File: src/rtl/dac_request_arbiter_if.sv
// Signal bundle between dac_request_arbiter, its four requesters and the DAC interface.
interface dac_request_arbiter_if;
    logic        enable;
    logic [3:0]  req;
    logic [11:0] data_0;
    logic [11:0] data_1;
    logic [11:0] data_2;
    logic [11:0] data_3;
    logic        dac_start;
    logic [11:0] dac_data;
    logic        dac_tx_complete;
    logic [3:0]  done;
    logic [3:0]  grant;
    logic [3:0]  pending;
    logic [3:0]  overrun;
    logic        busy;
    logic        timeout_err;

    modport master (
        output enable, req, data_0, data_1, data_2, data_3, dac_tx_complete,
        input  dac_start, dac_data, done, grant, pending, overrun, busy, timeout_err
    );

    modport slave (
        input  enable, req, data_0, data_1, data_2, data_3, dac_tx_complete,
        output dac_start, dac_data, done, grant, pending, overrun, busy, timeout_err
    );
endinterface

File: src/rtl/dac_request_arbiter.sv
// Four-channel request queue and arbiter in front of one MCP4725 DAC interface.
// Optional WAIT watchdog enabled by defining DAC_ARB_TIMEOUT_EN.
module dac_request_arbiter #(
    parameter int unsigned START_CYCLES   = 2,
    parameter int unsigned PRIORITY_MODE  = 0,
    parameter int unsigned TIMEOUT_CYCLES = 4096
) (
    input logic                  clk,
    input logic                  rst,
    dac_request_arbiter_if.slave bus
);

    typedef enum logic [2:0] {
        S_IDLE,
        S_LOAD,
        S_START,
        S_WAIT,
        S_DONE
    } state_t;

    state_t      state;
    logic [1:0]  sel;
    logic [1:0]  ptr;
    logic [11:0] hold [4];
    logic [11:0] data_in [4];
    logic [3:0]  pending_r;
    logic [3:0]  grant_r;
    logic [3:0]  done_r;
    logic [3:0]  overrun_r;
    logic [11:0] inflight;
    logic        start_r;
    logic        busy_r;
    logic        cpl_prev;
    logic [3:0]  start_cnt;

    logic [3:0]  req;
    logic [3:0]  sel_onehot;
    logic [3:0]  load_clr;
    logic [1:0]  base;
    logic [1:0]  scan;
    logic [1:0]  pick;
    logic        pick_valid;
    logic        cpl_rise;

    assign req        = bus.req;
    assign data_in[0] = bus.data_0;
    assign data_in[1] = bus.data_1;
    assign data_in[2] = bus.data_2;
    assign data_in[3] = bus.data_3;
    assign sel_onehot = 4'b0001 << sel;
    assign cpl_rise   = bus.dac_tx_complete & ~cpl_prev;
    assign base       = (PRIORITY_MODE != 0) ? 2'd0 : ptr;

    // First pending channel at or after base, wrapping 3 -> 0.
    always_comb begin
        pick       = '0;
        pick_valid = 1'b0;
        scan       = '0;
        for (int unsigned i = 0; i < 4; i++) begin
            scan = base + 2'(i);
            if (!pick_valid && pending_r[scan]) begin
                pick       = scan;
                pick_valid = 1'b1;
            end
        end
    end

    always_comb begin
        load_clr = '0;
        if (state == S_LOAD) load_clr = sel_onehot;
    end

`ifdef DAC_ARB_TIMEOUT_EN
    localparam int unsigned TW = (TIMEOUT_CYCLES > 1) ? $clog2(TIMEOUT_CYCLES) : 1;
    logic [TW-1:0] wait_cnt;
    logic          terr_r;
`endif

    always_ff @(posedge clk) begin
        if (rst) begin
            state     <= S_IDLE;
            sel       <= '0;
            ptr       <= '0;
            pending_r <= '0;
            grant_r   <= '0;
            done_r    <= '0;
            overrun_r <= '0;
            inflight  <= '0;
            start_r   <= 1'b0;
            busy_r    <= 1'b0;
            cpl_prev  <= 1'b0;
            start_cnt <= '0;
            for (int unsigned n = 0; n < 4; n++) hold[n] <= '0;
`ifdef DAC_ARB_TIMEOUT_EN
            wait_cnt  <= '0;
            terr_r    <= 1'b0;
`endif
        end else begin
            done_r    <= '0;
            overrun_r <= req & pending_r;
            cpl_prev  <= bus.dac_tx_complete;
            // A strobe coinciding with LOAD re-queues the channel: set wins over clear.
            pending_r <= (pending_r & ~load_clr) | req;
            for (int unsigned n = 0; n < 4; n++) begin
                if (req[n]) hold[n] <= data_in[n];
            end
`ifdef DAC_ARB_TIMEOUT_EN
            terr_r    <= 1'b0;
`endif
            case (state)
                S_IDLE: begin
                    if (bus.enable && pick_valid) begin
                        sel    <= pick;
                        busy_r <= 1'b1;
                        state  <= S_LOAD;
                    end
                end
                S_LOAD: begin
                    inflight  <= hold[sel];
                    grant_r   <= sel_onehot;
                    start_r   <= 1'b1;
                    start_cnt <= '0;
                    state     <= S_START;
                end
                S_START: begin
                    if (start_cnt == 4'(START_CYCLES - 1)) begin
                        start_r <= 1'b0;
                        state   <= S_WAIT;
`ifdef DAC_ARB_TIMEOUT_EN
                        wait_cnt <= '0;
`endif
                    end else begin
                        start_cnt <= start_cnt + 4'd1;
                    end
                end
                S_WAIT: begin
                    if (cpl_rise) begin
                        done_r <= sel_onehot;
                        state  <= S_DONE;
                    end
`ifdef DAC_ARB_TIMEOUT_EN
                    else if (wait_cnt == TW'(TIMEOUT_CYCLES - 1)) begin
                        terr_r  <= 1'b1;
                        grant_r <= '0;
                        busy_r  <= 1'b0;
                        ptr     <= sel + 2'd1;
                        state   <= S_IDLE;
                    end else begin
                        wait_cnt <= wait_cnt + 1'b1;
                    end
`endif
                end
                S_DONE: begin
                    grant_r <= '0;
                    busy_r  <= 1'b0;
                    ptr     <= sel + 2'd1;
                    state   <= S_IDLE;
                end
                default: state <= S_IDLE;
            endcase
        end
    end

    assign bus.dac_start = start_r;
    assign bus.dac_data  = inflight;
    assign bus.done      = done_r;
    assign bus.grant     = grant_r;
    assign bus.pending   = pending_r;
    assign bus.overrun   = overrun_r;
    assign bus.busy      = busy_r;
`ifdef DAC_ARB_TIMEOUT_EN
    assign bus.timeout_err = terr_r;
`else
    assign bus.timeout_err = 1'b0;
`endif

endmodule

File: src/flat_wrapper.sv
// flat-port wrapper written by rule: the top's interface ports become plain ports
module dac_request_arbiter_flat 
#(
    parameter int unsigned START_CYCLES   = 2,
    parameter int unsigned PRIORITY_MODE  = 0,
    parameter int unsigned TIMEOUT_CYCLES = 4096
)
  (clk, rst, bus_enable, bus_req, bus_data_0, bus_data_1, bus_data_2, bus_data_3, bus_dac_tx_complete, bus_dac_start, bus_dac_data, bus_done, bus_grant, bus_pending, bus_overrun, bus_busy, bus_timeout_err);
  dac_request_arbiter_if bus_i ();
  input logic clk;
  input logic rst;
  input wire logic [$bits(bus_i.enable)-1:0] bus_enable;
  input wire logic [$bits(bus_i.req)-1:0] bus_req;
  input wire logic [$bits(bus_i.data_0)-1:0] bus_data_0;
  input wire logic [$bits(bus_i.data_1)-1:0] bus_data_1;
  input wire logic [$bits(bus_i.data_2)-1:0] bus_data_2;
  input wire logic [$bits(bus_i.data_3)-1:0] bus_data_3;
  input wire logic [$bits(bus_i.dac_tx_complete)-1:0] bus_dac_tx_complete;
  output wire logic [$bits(bus_i.dac_start)-1:0] bus_dac_start;
  output wire logic [$bits(bus_i.dac_data)-1:0] bus_dac_data;
  output wire logic [$bits(bus_i.done)-1:0] bus_done;
  output wire logic [$bits(bus_i.grant)-1:0] bus_grant;
  output wire logic [$bits(bus_i.pending)-1:0] bus_pending;
  output wire logic [$bits(bus_i.overrun)-1:0] bus_overrun;
  output wire logic [$bits(bus_i.busy)-1:0] bus_busy;
  output wire logic [$bits(bus_i.timeout_err)-1:0] bus_timeout_err;
  assign bus_i.enable = bus_enable;
  assign bus_i.req = bus_req;
  assign bus_i.data_0 = bus_data_0;
  assign bus_i.data_1 = bus_data_1;
  assign bus_i.data_2 = bus_data_2;
  assign bus_i.data_3 = bus_data_3;
  assign bus_i.dac_tx_complete = bus_dac_tx_complete;
  assign bus_dac_start = bus_i.dac_start;
  assign bus_dac_data = bus_i.dac_data;
  assign bus_done = bus_i.done;
  assign bus_grant = bus_i.grant;
  assign bus_pending = bus_i.pending;
  assign bus_overrun = bus_i.overrun;
  assign bus_busy = bus_i.busy;
  assign bus_timeout_err = bus_i.timeout_err;
  dac_request_arbiter #(.START_CYCLES(START_CYCLES), .PRIORITY_MODE(PRIORITY_MODE), .TIMEOUT_CYCLES(TIMEOUT_CYCLES)) u_core (.clk(clk), .rst(rst), .bus(bus_i));
endmodule
File: config.mk
export PLATFORM = ihp-sg13g2
export DESIGN_NAME = dac_request_arbiter_flat
export DESIGN_NICKNAME = d
export VERILOG_FILES = /design/src/rtl/dac_request_arbiter_if.sv /design/src/rtl/dac_request_arbiter.sv /design/src/flat_wrapper.sv
export SDC_FILE = /design/constraint.sdc
export NUM_CORES = 1
export LEC_CHECK = 0
export ABC_AREA = 1
export ABC_CLOCK_PERIOD_IN_PS = 2900
export BUFFER_PORTS_ARGS = -buffer_cell sg13g2_buf_2
export CAP_MARGIN = 20
export CORE_MARGIN = 20
export CORE_UTILIZATION = 55
export CTS_CLUSTER_SIZE = 7
export DETAILED_ROUTE_END_ITERATION = 10
export PLACE_DENSITY_LB_ADDON = 0.2
export SETUP_SLACK_MARGIN = 0.05
export SLEW_MARGIN = 20
export SYNTH_ARGS = -nofsm -noshare
export SYNTH_HDL_FRONTEND = slang
export SYNTH_SLANG_ARGS = --single-unit
File: constraint.sdc
create_clock -name clk -period 2.9 [get_ports clk]
set_input_delay 0.145 -clock clk [delete_from_list [all_inputs] [get_ports clk]]
set_output_delay 0.145 -clock clk [all_outputs]
set_load 0.02 [all_outputs]
==> results of run 1 <==
cells by family after synthesis:
logic type             share of synthesized area (%)
AO/OA/AOI/OAI                                   14.9
XOR/XNOR                                       0.565
buffers and inverters                           8.66
flip-flops                                      57.2
other                                          0.188
AND/OR/NAND/NOR                                 18.5
final timing paths:
check | to | depth (start not counted) | slack (ns)
setup / recovery | u_core.hold[1][8]$_SDFFCE_PN0P_ | 8 | 1.49
hold / removal | u_core.hold[0][3]$_SDFFCE_PN0P_ | 3 | 0.01
setup reg to reg | u_core.bus.dac_data[3]$_SDFFE_PP0P_ | 6 | 1.55
hold reg to reg | u_core.hold[3][5]$_SDFFCE_PN0P_ | 2 | 0.29
sequential cells by signal, indices dropped and copies added, names as in the netlist:
signal                flops
u_core.hold              48
u_core.bus.dac_data      12
u_core.bus.done           4
u_core.bus.grant          4
u_core.bus.overrun        4
u_core.bus.pending        4
u_core.start_cnt          4
u_core.state              3
u_core.base               2
u_core.sel                2
u_core.bus.busy           1
u_core.bus.dac_start      1
u_core.cpl_prev           1
layout make-up:
cell class / instances / area (sq um) / share of cell area, %
Sequential cell: 90 / 4410 / 43.1
Clock buffer: 17 / 392 / 3.83
Tie cell: 91 / 660 / 6.46
Inverter: 80 / 443 / 4.33
Clock inverter: 6 / 32.7 / 0.319
Multi-Input combinational cell: 300 / 2620 / 25.6
Timing Repair Buffer: 152 / 1670 / 16.4
per-stage QoR:
stage	std cells	instance area (sq um)
after floorplan	582	8350
after global placement	667	9050
after detailed placement	667	9050
after CTS	734	10200
after global routing	736	10200
final	736	10200
Yosys cell counts:
cell,number
nand2_1,99
dfrbpq_1,90
inv_1,76
o21ai_1,66
nor2_1,32
a21oi_1,30
buf_2,11
nand2_2,10
nand3_1,10
nor2b_1,9
a221oi_1,8
a22oi_1,8
buf_1,7
nor2_2,7
a21o_1,6
nor3_1,5
and2_1,4
inv_2,4
buf_4,2
nand4_1,2
xnor2_1,2
buf_16,1
nor4_1,1
tiehi,1
tielo,1
xor2_1,1
layer usage:
metal   global-route usage, %  vias up  share of wire [%]
Metal1                      -     2037                  -
Metal2                   23.9     1676                 55
Metal3                   13.3      119                 40
Metal4                  0.648        0                5.1
Metal5                      0        -                  0
cells in the final DEF (no fill, tap or decap):
cell type | synthesis | layout
nor2_1 | 32 | 32
nand3_1 | 10 | 10
buf_8 | 0 | 16
and2_1 | 4 | 4
nor4_1 | 1 | 1
buf_4 | 2 | 1
tielo | 1 | 1
buf_2 | 11 | 85
a22oi_1 | 8 | 8
buf_1 | 7 | 21
xnor2_1 | 2 | 2
nor2b_1 | 9 | 9
inv_2 | 4 | 4
xor2_1 | 1 | 1
a21o_1 | 6 | 6
a221oi_1 | 8 | 8
nand2_2 | 10 | 10
nor2_2 | 7 | 7
inv_1 | 76 | 82
tiehi | 1 | 90
nor3_1 | 5 | 5
nand2_1 | 99 | 99
a21oi_1 | 30 | 30
o21ai_1 | 66 | 66
dlygate4sd3_1 | 0 | 46
nand4_1 | 2 | 2
dfrbpq_1 | 90 | 90
worst register-to-register path: cells and delay by family (launching register included):
family,cells,stage delay (ns)
flip-flops,1,0.20
buffers and inverters,3,0.51
AO/OA/AOI/OAI,2,0.17
AND/OR/NAND/NOR,1,0.35
where the power goes:
group | switching [uW] | internal [uW] | total [uW]
clock | 300 | 422 | 723
combinational | 356 | 214 | 570
sequential | 70.0 | 1870 | 1940
total | 726 | 2510 | 3230
timing repair:
action                                  4_1_cts  5_1_grt
endpoints found under the hold margin        44        2
endpoints found under the setup margin        0        0
hold buffers                                 44        2
==> metrics.md, run 1 <==
| Metric | Value |
|---|---|
| Post-layout util | 76.4% |
| WL Metal2 | 9.08 mm |
| Worst-Margin Slew | 0.439 ns |
| Total power | 3230 uW |
| Worst hold slack | 0.0113 ns |
| Clk Tree Root Cell | buf_4 |
| TritonRoute pass-1 iters | 4 |
| Slowest stage delay, CP | 0.36 ns |
| CP Capture Type | flop |
| Highest Clock Rate | 0.710 GHz |
| Max-Cap Viols | 0 |
| Worst-path cell chain | dlygate4sd3_1 > buf_2 > inv_2 > buf_1 > buf_1 > nand2_1 > buf_1 > o21ai_1 |
| Fin. max-slew vios | 0 |
| Tmin final | 1.41 ns |
| RSZ-0062 raised after global routing | false |
| CP required | 3.10 ns |
| Crit path from | rst |
| CP top delay family | buffers and inverters |
| First-pass GRT wire length | 25.3 mm |
| CP startpoint kind | input pin |
| Initial antenna violation count | 0 |
| Post-DR vias/cell | 5.21 |
| Metal4 routed WL | 838 um |
| Core area | 13,400 sq um |
| DR iter-0 viols | 224 |
| Final-report hold violation count | 0 |
| Worst R2R Start | u_core.state[0]$_SDFFE_PP0P_ |
| Number of global-route vias before repair | 3,904 |
| Worst-Skew Late Latency | 0.33 ns |
| Pre-CTS setup slack | 1.54 ns |
| Final setup vio count | 0 |
| Worst Path Arrival | 1.61 ns |
| Drt wl/cell | 22.4 um |
| Worst path bufs/invs | 6 |
| Num Clock Sinks | 90 |
| Leading area contributor after synthesis | dfrbpq_1 |
| Post-route DRC | 0 |
| Part of the cycle the worst path needs | 48.6% |
| Total setup buffers inserted after CTS | 0 |
| Num ports | 87 |
| Hpwl dp | 12.5 mm |
| Sum Neg Setup Slack | 0 ns |
| Die Area | 25,100 sq um |
| Die W | 158 um |
| Final setup margin | 1.49 ns |
| Total global-route track usage | 9.14% |
| Max-fanout violation count | 1 |
| Antenna-violating nets left | 0 |
| Area Overhead vs Synth | 32.7% |
| Starting Density | 57.6% |
| Seq/Total Area, Yosys | 57.2% |
| # port buffers | 85 |
| CTS tree | built |
| Final net count | 788 |
| Rel. slew slack | 82.5% |
| Mapped Area | 7710 sq um |
| # diodes | 0 |
| Cell mode on critical path | buf_1 |
| Fill cells | 609 |
| Worst-path fanout max | 8 |
| Lkg Pwr | 0.261 uW |
| Mean Syn Cell Area | 15.6 sq um |
| N_taps | 0 |
| Post-synthesis register bit count | 90 |
| Num CTS Buffers | 17 |
| GPL Wtd Cong | 0.508 |
| Resized cells post-CTS | 0 |
| Worst path slowest cell | dlygate4sd3_1 |
| Max VDD drop | 5920 uV |
| Synthesis Warnings | 1 |
| GR Overflow Total | 0 |
| WL Metal3 | 6.56 mm |
| Final Skew | 0.00379 ns |
| CTS clock-pin slew for the worst setup and hold paths | 0.03 ns |
| DR vias | 3,832 |
| Worst Hold Launch | bus_data_0[3] |
| Cell count after synthesis | 493 |
| Worst hold-check path type | input pin to flop |
| PD cells | 316 nW/um^2 |
| DIE HEIGHT | 158 um |
| Status | finished, violations left |
| Worst setup path category | input pin to flop |
| Synth area leaders | dfrbpq_1 57%, nand2_1 9.3%, o21ai_1 7.8% |
| Synth cell types | 26 |
| Deepest clock path buffer count | 2 |
| H-tree depth | 4 |
| Top-area cell type share of the netlist area | 57.2% |
| Largest net degree at the start of global routing | 17 |
| Failing checks | fanout limit |
| Total routed wirelength | 16.5 mm |
| Share of layout cells above drive strength 1 | 16.7% |
| Row cnt | 30 |
Power figures use the tool's default switching activity.
==> run 2, diff against run 1 <==
ABC_CLOCK_PERIOD_IN_PS = 1300   (was 2900)
clock period = 1.3 ns   (was 2.9 ns; I/O delays follow)
==> metrics.md, run 2 (synthesized netlist as in run 1, its figures left out) <==
| Metric | Value |
|---|---|
| # diodes | 0 (unchanged) |
| Commonest cells after routing, fill and taps aside | 99 x nand2_1, 90 x dfrbpq_1, 90 x tiehi, 88 x buf_2, 82 x inv_1 |
| Post-DR vias/cell | 5.28 (+1.3%) |
| Highest Clock Rate | 0.873 GHz |
| Starting Density | 57.6% (unchanged) |
| Final-report hold violation count | 0 (unchanged) |
| Sum Neg Setup Slack | 0 ns (unchanged) |
| Fill cells | 555 (-8.9%) |
| Num Clock Sinks | 90 (unchanged) |
| Share of layout cells above drive strength 1 | 17.1% (+0.37 points) |
| RSZ-0062 raised after global routing | false |
| Rel. slew slack | 87.7% (+5.2 points) |
| CP required | 1.52 ns (-1.58 ns) |
| Worst path slowest cell | dfrbpq_1 |
| Part of the cycle the worst path needs | 88.1% |
| Initial antenna violation count | 0 (unchanged) |
| Top reg by flops | u_core.hold |
| Worst hold-check path type | input pin to flop |
| Fin cells | 755 (+2.6%) |
| Hpwl dp | 12.6 mm (+0.97%) |
| Deepest clock path buffer count | 2 (unchanged) |
| Die W | 158 um (unchanged) |
| Slowest stage delay, CP | 0.27 ns (-0.09 ns) |
| WL Metal3 | 6.51 mm (-0.76%) |
| Worst-path cell chain | buf_2 > nor2_2 > nor2_2 > nor2_2 > nand2_2 > nand3_1 > nor3_1 > nor2_1 |
| Max FFs per register | 48 (unchanged) |
| CTS clock-pin slew for the worst setup and hold paths | 0.04 ns (about the same) |
| Most common cell after layout, fill and taps aside | nand2_1 |
| GPL Wtd Cong | 0.506 (-0.43%) |
| Final net count | 807 (+2.4%) |
| First-pass GRT wire length | 26.9 mm (+6.4%) |
| Worst setup path category | flop to flop |
| DR iter-0 viols | 252 (+13%) |
| Final setup vio count | 0 (unchanged) |
| Total global-route track usage | 9.55% (+0.41 points) |
| CP startpoint kind | flop |
| TritonRoute pass-1 iters | 5 (+1) |
| Antenna-violating nets left | 0 (unchanged) |
| DIE HEIGHT | 158 um (unchanged) |
| Post-route DRC | 0 (unchanged) |
| CP Capture Type | flop |
| Fin. max-slew vios | 0 (unchanged) |
| Worst-Skew Late Latency | 0.33 ns (about the same) |
| Core area | 13,400 sq um (unchanged) |
| R2r setup slk | 0.15 ns (-1.40 ns) |
| GR Overflow Total | 0 (unchanged) |
| Number of global-route vias before repair | 4,067 (+4.2%) |
| Status | finished, violations left |
| Largest net degree at the start of global routing | 17 (unchanged) |
| H-tree depth | 4 (unchanged) |
| Max-Cap Viols | 0 (unchanged) |
| Die Area | 25,100 sq um (unchanged) |
| Metal4 routed WL | 792 um (-5.5%) |
| Tmin final | 1.15 ns |
| Worst-path fanout max | 6 (-2) |
| Cell mode on critical path | nor2_2 |
| Placed inst area | 9180 sq um (+1.4%) |
| Post-layout util | 78.2% (+1.8 points) |
| Clk Tree Root Cell | buf_4 |
| DR vias | 3,983 (+3.9%) |
| PD cells | 697 nW/um^2 (+120%) |
| Area Overhead vs Synth | 35.9% |
| # port buffers | 85 (unchanged) |
| Failing checks | fanout limit |
| Row cnt | 30 (unchanged) |
| Total routed wirelength | 17.2 mm (+4.1%) |
| Max-fanout violation count | 1 (unchanged) |
| Placed cells | 679 (+1.8%) |
| Lkg Pwr | 0.257 uW (-1.4%) |
| Worst Path Arrival | 1.36 ns (-0.25 ns) |
| WL Metal2 | 9.86 mm (+8.5%) |
| Worst-Margin Slew | 0.309 ns (-0.130 ns) |
| Max VDD drop | 13,400 uV (+130%) |
| Final Skew | 0.00350 ns (-0.000288 ns) |
| Drt wl/cell | 22.7 um (+1.5%) |
| Num CTS Buffers | 17 (unchanged) |
| Design area | 10,500 sq um (+2.4%) |
| N_taps | 0 (unchanged) |
| CTS tree | built |
| Num ports | 87 (unchanged) |
[run 2: cell count changes in the layout (fill, tap and decap cells not counted)]
cell / change
buf_1: +6
buf_2: +3
buf_4: +1
buf_8: +2
dlygate4sd3_1: +7
[run 2: path summary, 6_finish.rpt]
path	end	cells past startpoint	start
max	u_core.sel[1]$_SDFFE_PP0P_	8	u_core.base[0]$_SDFFE_PP0P_
min	u_core.hold[0][0]$_SDFFCE_PN0P_	4	bus_req[0]
max reg2reg	u_core.sel[1]$_SDFFE_PP0P_	8	u_core.base[0]$_SDFFE_PP0P_
min reg2reg	u_core.hold[1][4]$_SDFFCE_PN0P_	2	u_core.hold[1][4]$_SDFFCE_PN0P_
[run 2: critical path, delay by kind of cell, from the launching register on]
family	cells	cell delay, ns
DFF	1	0.27
and+or+nand+nor	7	0.62
buffers and inverters	1	0.15
[run 2: area by class of cell]
class	instances	area, sq um	area share [%]
sequential	90	4410	42.1
multi-input combinational	300	2620	25.0
timing repair buffer	171	1920	18.3
tie	91	660	6.31
inverter	80	443	4.23
clock buffer	17	392	3.74
clock inverter	6	32.7	0.312
[run 2: repair_timing]
item | 4_1_cts | 5_1_grt
setup buffers | 0 | 0
hold buffers | 53 | 0
endpoints found under the hold margin | 52 | 0
gates resized for setup | 0 | 1
endpoints found under the setup margin | 0 | 1
[run 2: metal layers]
layer / GRT usage, % / part of all wire [%] / vias up
Metal1: - / - / 2069
Metal2: 26.7 / 57 / 1762
Metal3: 13.0 / 38 / 152
Metal4: 0.148 / 4.6 / 0
Metal5: 0 / 0 / -
[run 2: stage by stage]
step / hold slack [ns] / total power, uW / setup slack, ns
5_1_grt: 0.0140 / 7560 / 0.0833
6_report: 0.0317 / 7300 / 0.155
3_3_place_gp: 0.237 / 5530 / 0.221
2_1_floorplan: 0.157 / 5100 / 0.376
3_5_place_dp: 0.240 / 5570 / 0.173
4_1_cts: 0.00391 / 7300 / 0.146
[run 2: where the power goes]
part | switching (uW) | internal, uW
Combinational | 807 | 517
Sequential | 157 | 4180
Clock | 702 | 942
